==> src/rtl/regfile_sb.sv <==
// Register file with one write port, two registered read ports and per-register busy (pending-write) bits.
// Read capture bypasses same-cycle writes and reservations, so A/B/BusyA/BusyB reflect post-edge state.
module regfile_sb #(
    parameter int WIDTH    = 16,
    parameter int ADDR_W   = 4,
    parameter int ZERO_REG = 0
) (
    input  logic              Clock,
    input  logic              Reset,
    input  logic              WriteEnable,
    input  logic [ADDR_W-1:0] SelectInput,
    input  logic [WIDTH-1:0]  In,
    input  logic              ReadEnable,
    input  logic [ADDR_W-1:0] SelectA,
    input  logic [ADDR_W-1:0] SelectB,
    input  logic              Reserve,
    input  logic [ADDR_W-1:0] ReserveSelect,
    output logic [WIDTH-1:0]  A,
    output logic [WIDTH-1:0]  B,
    output logic              BusyA,
    output logic              BusyB
);

    localparam int DEPTH = 2 ** ADDR_W;

    logic [WIDTH-1:0] regs [DEPTH];
    logic [DEPTH-1:0] busy;
    logic [DEPTH-1:0] busyNext;
    logic             writeOk;
    logic             reserveOk;
    logic [WIDTH-1:0] nextA;
    logic [WIDTH-1:0] nextB;
    logic             nextBusyA;
    logic             nextBusyB;

    // With a hardwired zero register, r0 is never written or reserved, so it stays 0/idle after reset.
    always_comb begin
        writeOk   = WriteEnable && !((ZERO_REG != 0) && (SelectInput == '0));
        reserveOk = Reserve && !((ZERO_REG != 0) && (ReserveSelect == '0));
    end

    // Reserve is applied after the write-clear so it wins on a same-register collision.
    always_comb begin
        busyNext = busy;
        if (writeOk) begin
            busyNext[SelectInput] = 1'b0;
        end
        if (reserveOk) begin
            busyNext[ReserveSelect] = 1'b1;
        end
    end

    always_comb begin
        nextA     = regs[SelectA];
        nextB     = regs[SelectB];
        nextBusyA = busyNext[SelectA];
        nextBusyB = busyNext[SelectB];
        if (writeOk && (SelectInput == SelectA)) begin
            nextA = In;
        end
        if (writeOk && (SelectInput == SelectB)) begin
            nextB = In;
        end
        if ((ZERO_REG != 0) && (SelectA == '0)) begin
            nextA     = '0;
            nextBusyA = 1'b0;
        end
        if ((ZERO_REG != 0) && (SelectB == '0)) begin
            nextB     = '0;
            nextBusyB = 1'b0;
        end
    end

    always_ff @(posedge Clock) begin
        if (Reset) begin
            for (int i = 0; i < DEPTH; i++) begin
                regs[i] <= '0;
            end
            busy  <= '0;
            A     <= '0;
            B     <= '0;
            BusyA <= 1'b0;
            BusyB <= 1'b0;
        end else begin
            if (writeOk) begin
                regs[SelectInput] <= In;
            end
            busy <= busyNext;
            if (ReadEnable) begin
                A     <= nextA;
                B     <= nextB;
                BusyA <= nextBusyA;
                BusyB <= nextBusyB;
            end
        end
    end

endmodule
==> config.mk <==
export PLATFORM = asap7
export DESIGN_NAME = regfile_sb
export DESIGN_NICKNAME = d
export VERILOG_FILES = /design/src/rtl/regfile_sb.sv
export SDC_FILE = /design/constraint.sdc
export NUM_CORES = 1
export LEC_CHECK = 0
export BUFFER_PORTS_ARGS = -buffer_cell BUFx4_ASAP7_75t_R
export CAP_MARGIN = 20
export CELL_PAD_IN_SITES_DETAIL_PLACEMENT = 0
export CELL_PAD_IN_SITES_GLOBAL_PLACEMENT = 1
export CORE_ASPECT_RATIO = 0.8
export CORE_MARGIN = 1.2
export CORE_UTILIZATION = 50
export CORNER = WC
export CTS_BUF_LIST = BUFx8_ASAP7_75t_R
export DETAILED_ROUTE_END_ITERATION = 12
export PLACE_DENSITY_LB_ADDON = 0.3
export SKIP_CTS_REPAIR_TIMING = 1
export SLEW_MARGIN = 25
export SYNTH_ARGS = -nofsm -noshare
export SYNTH_HDL_FRONTEND = slang
export SYNTH_SLANG_ARGS = --single-unit
==> constraint.sdc <==
# times in ps, capacitances in fF
create_clock -name Clock -period 800 [get_ports Clock]
set_input_delay 80 -clock Clock [delete_from_list [all_inputs] [get_ports Clock]]
set_output_delay 80 -clock Clock [all_outputs]
set_load 2 [all_outputs]
After elaboration in Yosys (flattened, before gate mapping)

Memory sizes are Yosys's and may differ from the RTL's. A register that Yosys moved wholly into a read port is not among the register bits.
Index checks and enable logic that the tools add are counted.

Register bits: 18
Bits in latches: 0
RAM bits: 256
Memory bits (read-only): 0
Input port bits: 37
Output and inout port bits: 34
Logic and storage cells: 34
Memories kept: 1

Add/subtract/negate cells: 0
Multipliers: 0
Div/mod/pow operators: 0
$lt $le $gt $ge: 6
Equal/unequal tests: 0
Shift-type cells: 0
Muxes and demuxes: 18
Bitwise operators: 3
Reductions and logical operators: 3

Memory list:

| name | depth | bits a word | read ports | clocked after memory_dff | write ports | RTL line | RTL |
|---|---|---|---|---|---|---|---|
| regs | 16    | 16          | 2          | 2                        | 16          | 26       | `logic [WIDTH-1:0] regs [DEPTH];` |

Operators with widths:

| operator                                                   | number |
|---|---|
| 2-to-1 mux 16 bit                                          | 3 |
| less-than comparator 4 x 5 -> 1 bit, second input constant | 4 |
| bitwise AND 16 bit                                         | 1 |
| NOT 16 bit                                                 | 1 |
| bitwise OR 16 bit                                          | 1 |
| OR reduction 16 bit                                        | 1 |
| 2-to-1 mux 1 bit                                           | 10 |
| binary-select mux 1 bit (select 4 bit)                     | 2 |
| demux 1 bit (select 4 bit)                                 | 2 |
| >= comparator 4 x 1 -> 1 bit, second input constant        | 2 |
| 2-to-1 mux 4 bit                                           | 1 |
| logical AND 1 bit                                          | 2 |

Logic depth before layout (Yosys ltp)

Gate-level depths: netlist of run 1.

Depth in word-level cells: 11
Mapped depth: 9
Gate-level depth less buffers: 6

Worst setup path after synthesis of run 1

Ideal clock, no wire load.

Path kind: input to register
Start: in SelectA[3]
End: reg A[10] (read register of regs)
Setup time: 9.2 ps
Data arrival time: 421.5 ps
Slack: 369.4 ps
Stages: 8
Buffers on the path: 2
Cell sequence: BUFx3 XOR2x2 OR3x1 OR3x2 BUFx6f OA21x2 OA31x2 OA21x2

RTL lines:

| what        | RTL line | RTL |
|---|---|---|
| from (decl) | 14       | `input logic [ADDR_W-1:0] SelectA,` |
| to (decl)   | 18       | `output logic [WIDTH-1:0] A,` |

==> metrics.cfg, run 1 <==
[run_status]
outcome=finished clean

[timing]
setup-violations-final=0
fmax_mhz=1730
fin_crit_ps=578
final_max_slew_viol_count=0
skew_ps=8.02
finalHoldViolCount=0
grt_setup_unrepaired=no
finalSetupTns_ps=0
tightest_slew_ps=267
min_period_over_period_pct=72.3
max_slew_margin_pct=16.5
whs_ps=19.5

[logic_synthesis]
synth_top_area_share_pct=30.7
seq_area_frac_synth_pct=30.7
syn_area_sq_um=290
postSynthAreaPerCell_sq_um=0.117
ys_ff_latch=306
synth_ff_type=DFFHQNx1
synthTopCellsByArea=DFFHQNx1, OA211x2, NAND2x1
syn_nets=2528
yosys_warnings=1
synth_top_area_cell=DFFHQNx1
ys_async_sr_fraction_pct=0
synthCells=2491
synth_cell_type_count=37

[placement]
dpl.hpwl_um=4700
place.port_buffers=70
place_area_sq_um=273
gp_congestion=0.577

[route]
via_per_inst=8.93
final_antenna_net_count=0
dr_wl_m4_um=1010
drt_iter0_markers=600
vias=21514
wl_m2_um=3060
drt_wl_total_um=7700
m3_length_um=3500
drc=0
wire_per_inst_um=3.20
top_layer_used=M5
firstDrtPassIters=4

[layout]
syn_to_final_growth_pct=-1.58
n_antenna_cell=0
final_area_sq_um=286
drive_gt1_share_pct=41.2
fin_nets=2221

[grt]
grt_pass1_wl_um=11000
grt_pass1_vias=17803
grt_overflow=0
track_usage_pct=12.5
grt_max_degree=119

[worst_setup_path]
path_buf_inv=9
path_cells=BUFx2, BUFx4, INVx4, BUFx5, BUFx16f, BUFx16f, BUFx3, BUFx12, BUFx12, OA211x2
end_kind=register
critPathArrivalTime_ps=672
cp.required_ps=894
critPathLaunchType=primary input
cpMaxStageDelayCell=BUFx5
worstSetupPathType=in -> reg
rrSetupSlack_ps=435
cp_top_family=buffers and inverters
critPathMaxFanout=53
critPathMaxStageDelay_ps=80

[pwr]
clockPowerShare_pct=36.9
cellLeakagePower_nw=3710
power.density_nw_per_um2=2940
power.internal_uw=618
pwr-share-comb_pct=17.7
switching_share_pct=26.0
pwr-share-seq_pct=45.4
p_sw_uw=218
vdd_drop_max_uv=2000

[clock_network]
cts-buffers-inserted=40
clk_latency_ps=122
cts_htree_levels=2
clk_pin_slew_worst_paths_ps=22
clkSinkCount=306
cts_tree=done
root_buffer=BUFx8
cts_buffer_depth=3

[floorplan]
ios=71
initial_core_util_pct=50.6
fp-row-count=79
die_x_um=29.3
die-area_sq_um=703
die_height_um=24.0
core_sq_um=574

[worst_hold_path]
hp-class=in -> reg

[run]
maxCapViolations=0

## metal layers
layer | track usage [%] | up-vias
M2 | 31.4 | 11993
M4 | 4.15 | 146
M3 | 23.8 | 1611
M5 | 1.56 | 0
M7 | 0 | -
M6 | 0 | 0
M1 | - | 7764
## synthesized netlist by cell type (38+ instances only)
| cell | number |
|---|---|
| AND3x1 | 65 |
| AO21x1 | 68 |
| BUFx2 | 449 |
| DFFHQNx1 | 306 |
| INVx1 | 189 |
| NAND2x1 | 442 |
| NOR2x1 | 52 |
| OA211x2 | 521 |
| OA21x2 | 77 |
| OA31x2 | 38 |
| OR2x2 | 38 |
| OR3x1 | 135 |
## kinds of logic after synthesis
kind of cell / synth area share (%)
buf+inv: 15.8
xor+xnor: 0.442
simple gates: 23.2
compound gates: 29.8
flops: 30.7
## final timing paths
kind	end	start	cells past startpoint
max reg2reg	B[14]	regs[9][14]	6
min	busy[12]	Reset	3
max	regs[11][10]	Reset	10
min reg2reg	busy[13]	busy[13]	2
## state kept, by name, indices dropped and copies added, names as in the netlist
signal / flops
busy: 16
B: 16
A: 16
BusyA: 1
BusyB: 1
regs: 256
## cells in the final DEF (no fill, tap or decap), drive strengths merged
cell type,netlist,layout
NAND2,442,442
AOI211,2,2
BUF,496,199
AOI221,2,2
NOR2,52,52
OR4,6,6
OA33,3,3
AND3,66,66
AO32,4,4
AND5,5,5
AO31,1,1
AO221,2,2
XNOR2,2,2
XOR2,6,6
AO211,1,1
AO21,68,68
OA31,38,38
NOR3,2,2
AND2,8,8
DFFHQN,306,306
AOI22,1,1
AND4,2,2
OR3,136,136
INV,191,208
OA221,2,2
OR2,38,38
NAND3,2,2
OR5,3,3
AOI21,6,6
OA21,77,77
OA211,521,521
## worst reg2reg max path, stage by stage (launching register included)
cell and delay [ps]:
DFFHQNx1 98, NAND2x1 20, OA211x2 59, OR3x1 45, OA211x2 59, OA31x2 41, OA21x2 37
## per-stage QoR
stage               instances  power (mW)  worst slack [ps]  utilization, %
floorplan                2491       0.518               369               -
global placement         2306       0.535               182            47.0
detailed placement       2327       0.537               181            47.6
CTS                      2396       0.836               310            49.3
global route             2409       0.860               221            49.8
finish                   2409       0.840               222            49.8
## power groups by stage
stage,Clock (mW),Combinational (mW),Sequential [mW]
floorplan,0,0.127,0.391
global route,0.325,0.154,0.382
global placement,0,0.142,0.393
finish,0.310,0.149,0.381
CTS,0.311,0.144,0.381
detailed placement,0,0.144,0.393
## layout make-up
cell class | instances | area [sq um]
inverters | 191 | 8.51
fillers | 2949 | 288
multi-input cells | 1498 | 155
well taps | 198 | 5.77
flip-flops and latches | 306 | 89.2
clock inverters | 17 | 0.860
clock buffers | 52 | 9.10
repair buffers | 147 | 17.0
(Power assumes the default switching activity.)
==> inputs of run 2 (changes only) <==
--- a/config.mk
+++ b/config.mk
@@ -11,7 +11,7 @@
 export CELL_PAD_IN_SITES_GLOBAL_PLACEMENT = 1
 export CORE_ASPECT_RATIO = 0.8
 export CORE_MARGIN = 1.2
-export CORE_UTILIZATION = 50
+export CORE_UTILIZATION = 46
 export CORNER = WC
 export CTS_BUF_LIST = BUFx8_ASAP7_75t_R
 export DETAILED_ROUTE_END_ITERATION = 12
==> constraint.sdc (replaced) <==
# times in ps, capacitances in fF
create_clock -name Clock -period 510 [get_ports Clock]
set_input_delay 51 -clock Clock [delete_from_list [all_inputs] [get_ports Clock]]
set_output_delay 51 -clock Clock [all_outputs]
set_load 2 [all_outputs]
==> run 2 against run 1 <==
Final cell count rose by 0.75%. Worst hold slack got worse by 7.5 ps. Global-route usage fell by 0.32 points. Non-clock buffer count rose by 12. Critical endpoint is now B[14].
==> metrics.cfg, run 2 (same netlist as run 1, synthesis figures left out) <==
[run_status]
outcome=finished clean

[timing]
fmax_mhz=2760
setup-violations-final=0  ; unchanged
max_slew_margin_pct=23.0  ; +6.5 points
skew_ps=7.48  ; -0.546 ps
min_period_over_period_pct=70.9
final_max_slew_viol_count=0  ; unchanged
tightest_slew_ps=246  ; -20.8 ps
finalHoldViolCount=0  ; unchanged
setup_ws_ps=148  ; -73.5 ps
finalSetupTns_ps=0  ; unchanged
fin_crit_ps=362
whs_ps=12.0  ; -7.46 ps
grt_setup_unrepaired=no

[clock_network]
root_buffer=BUFx8
clkSinkCount=306  ; unchanged
clk_latency_ps=122  ; about the same
cts-buffers-inserted=39  ; -2.5%
clk_pin_slew_worst_paths_ps=24  ; +2 ps
cts_htree_levels=2  ; unchanged
cts_tree=done
cts_buffer_depth=3  ; unchanged

[floorplan]
core_sq_um=620  ; +8.2%
die_height_um=24.9  ; +3.8%
fp-row-count=82  ; +3.8%
die_x_um=30.5  ; +3.9%
initial_core_util_pct=46.8  ; -3.8 points
ios=71  ; unchanged
die-area_sq_um=758  ; +7.9%

[grt]
grt_overflow=0  ; unchanged
grt_max_degree=118  ; -0.84%
grt_pass1_wl_um=11300  ; +3.2%
grt_pass1_vias=17901  ; +0.55%
track_usage_pct=12.2  ; -0.32 points

[worst_setup_path]
path_buf_inv=0  ; -9
end_kind=register
critPathLaunchType=register
worstSetupPathType=reg -> reg
cp.required_ps=625  ; -269 ps
cpMaxStageDelayCell=DFFHQNx1
critPathMaxFanout=3  ; -94%
path_cells=NAND2x1, OA211x2, OR3x1, OA211x2, OA31x2, OA21x2
cpMostUsedCell=OA211x2
critPathMaxStageDelay_ps=96  ; +16 ps
critPathArrivalTime_ps=477  ; -196 ps
cp_top_family=compound AO/OA/AOI/OAI gates

[worst_hold_path]
hp-class=in -> reg

[placement]
place.port_buffers=70  ; unchanged
place_ws_ps=54.1  ; -127 ps
dpl.hpwl_um=4880  ; +3.9%
gp_congestion=0.591  ; +2.4%

[run]
maxCapViolations=0  ; unchanged

[route]
m3_length_um=3560  ; +1.8%
firstDrtPassIters=4  ; unchanged
dr_wl_m4_um=1010  ; -0.59%
final_antenna_net_count=0  ; unchanged
vias=21936  ; +2.0%
drt_wl_total_um=7960  ; +3.4%
drc=0  ; unchanged
wire_per_inst_um=3.28  ; +2.6%
via_per_inst=9.04  ; +1.2%
drt_iter0_markers=703  ; +17%
wl_m2_um=3250  ; +6.2%

[layout]
fin_nets=2232  ; +0.50%
final_common_cell=OA211x2
largest_reg_flops=256  ; unchanged
regMostFlops=regs
n_antenna_cell=0  ; unchanged
mostFrequentLayoutCells=OA211x2, NAND2x1, DFFHQNx1
syn_to_final_growth_pct=-1.83
drive_gt1_share_pct=41.6  ; +0.35 points

[pwr]
power.internal_uw=966  ; +56%
vdd_drop_max_uv=1860  ; -7.0%
pwr-share-comb_pct=17.6  ; about the same
cellLeakagePower_nw=3660  ; -1.2%
p_sw_uw=346  ; +59%
switching_share_pct=26.3  ; +0.30 points
power.density_nw_per_um2=4620  ; +57%
pwr-share-seq_pct=45.4  ; about the same
clockPowerShare_pct=37.0  ; about the same

[run 2: cell type report]
type / instances / area [sq um]
flip-flops and latches: 306 / 89.2
clock inverters: 15 / 0.787
clock buffers: 52 / 9.10
fillers: 3158 / 335
repair buffers: 159 / 16.1
well taps: 206 / 6.01
inverters: 191 / 8.49
multi-input cells: 1498 / 155
[run 2: metrics by stage]
step	power (mW)	std cells	instance area, sq um	utilization (%)
detailed placement	0.843	2355	275	44.2
finish	1.32	2427	285	45.9
floorplan	0.810	2491	290	-
global route	1.35	2427	285	45.9
global placement	0.843	2353	274	44.2
CTS	1.31	2422	284	45.8
[run 2: tightest hold or removal path: stages]
cell and delay, ps:
BUFx4 38, OR4x1 41, AOI21x1 20
[run 2: final timing paths]
check,start,to,slack (ps),cells past startpoint
worst max-delay path,regs[9][14],B[14],148,6
worst min-delay path,ReserveSelect[1],busy[12],12,3
worst max register to register,regs[9][14],B[14],148,6
worst min register to register,busy[12],busy[12],104,2
[run 2: metal layers]
layer  up-vias  share of wire, %  global-route usage, %
M7           -                 0                      0
M6           0                 0                      0
M5           2               1.9                   1.81
M4         154                13                   3.72
M3        1618                45                   22.9
M2       12377                41                   30.9
M1        7785                 -                      -
[run 2: power by group through the flow]
| stage | registers [mW] | clock network, mW | logic, mW |
|---|---|---|---|
| 2_1_floorplan | 0.613 | 0 | 0.197 |
| 3_3_place_gp | 0.616 | 0 | 0.227 |
| 3_5_place_dp | 0.616 | 0 | 0.228 |
| 4_1_cts | 0.597 | 0.487 | 0.228 |
| 5_1_grt | 0.598 | 0.509 | 0.240 |
| 6_report | 0.597 | 0.487 | 0.232 |
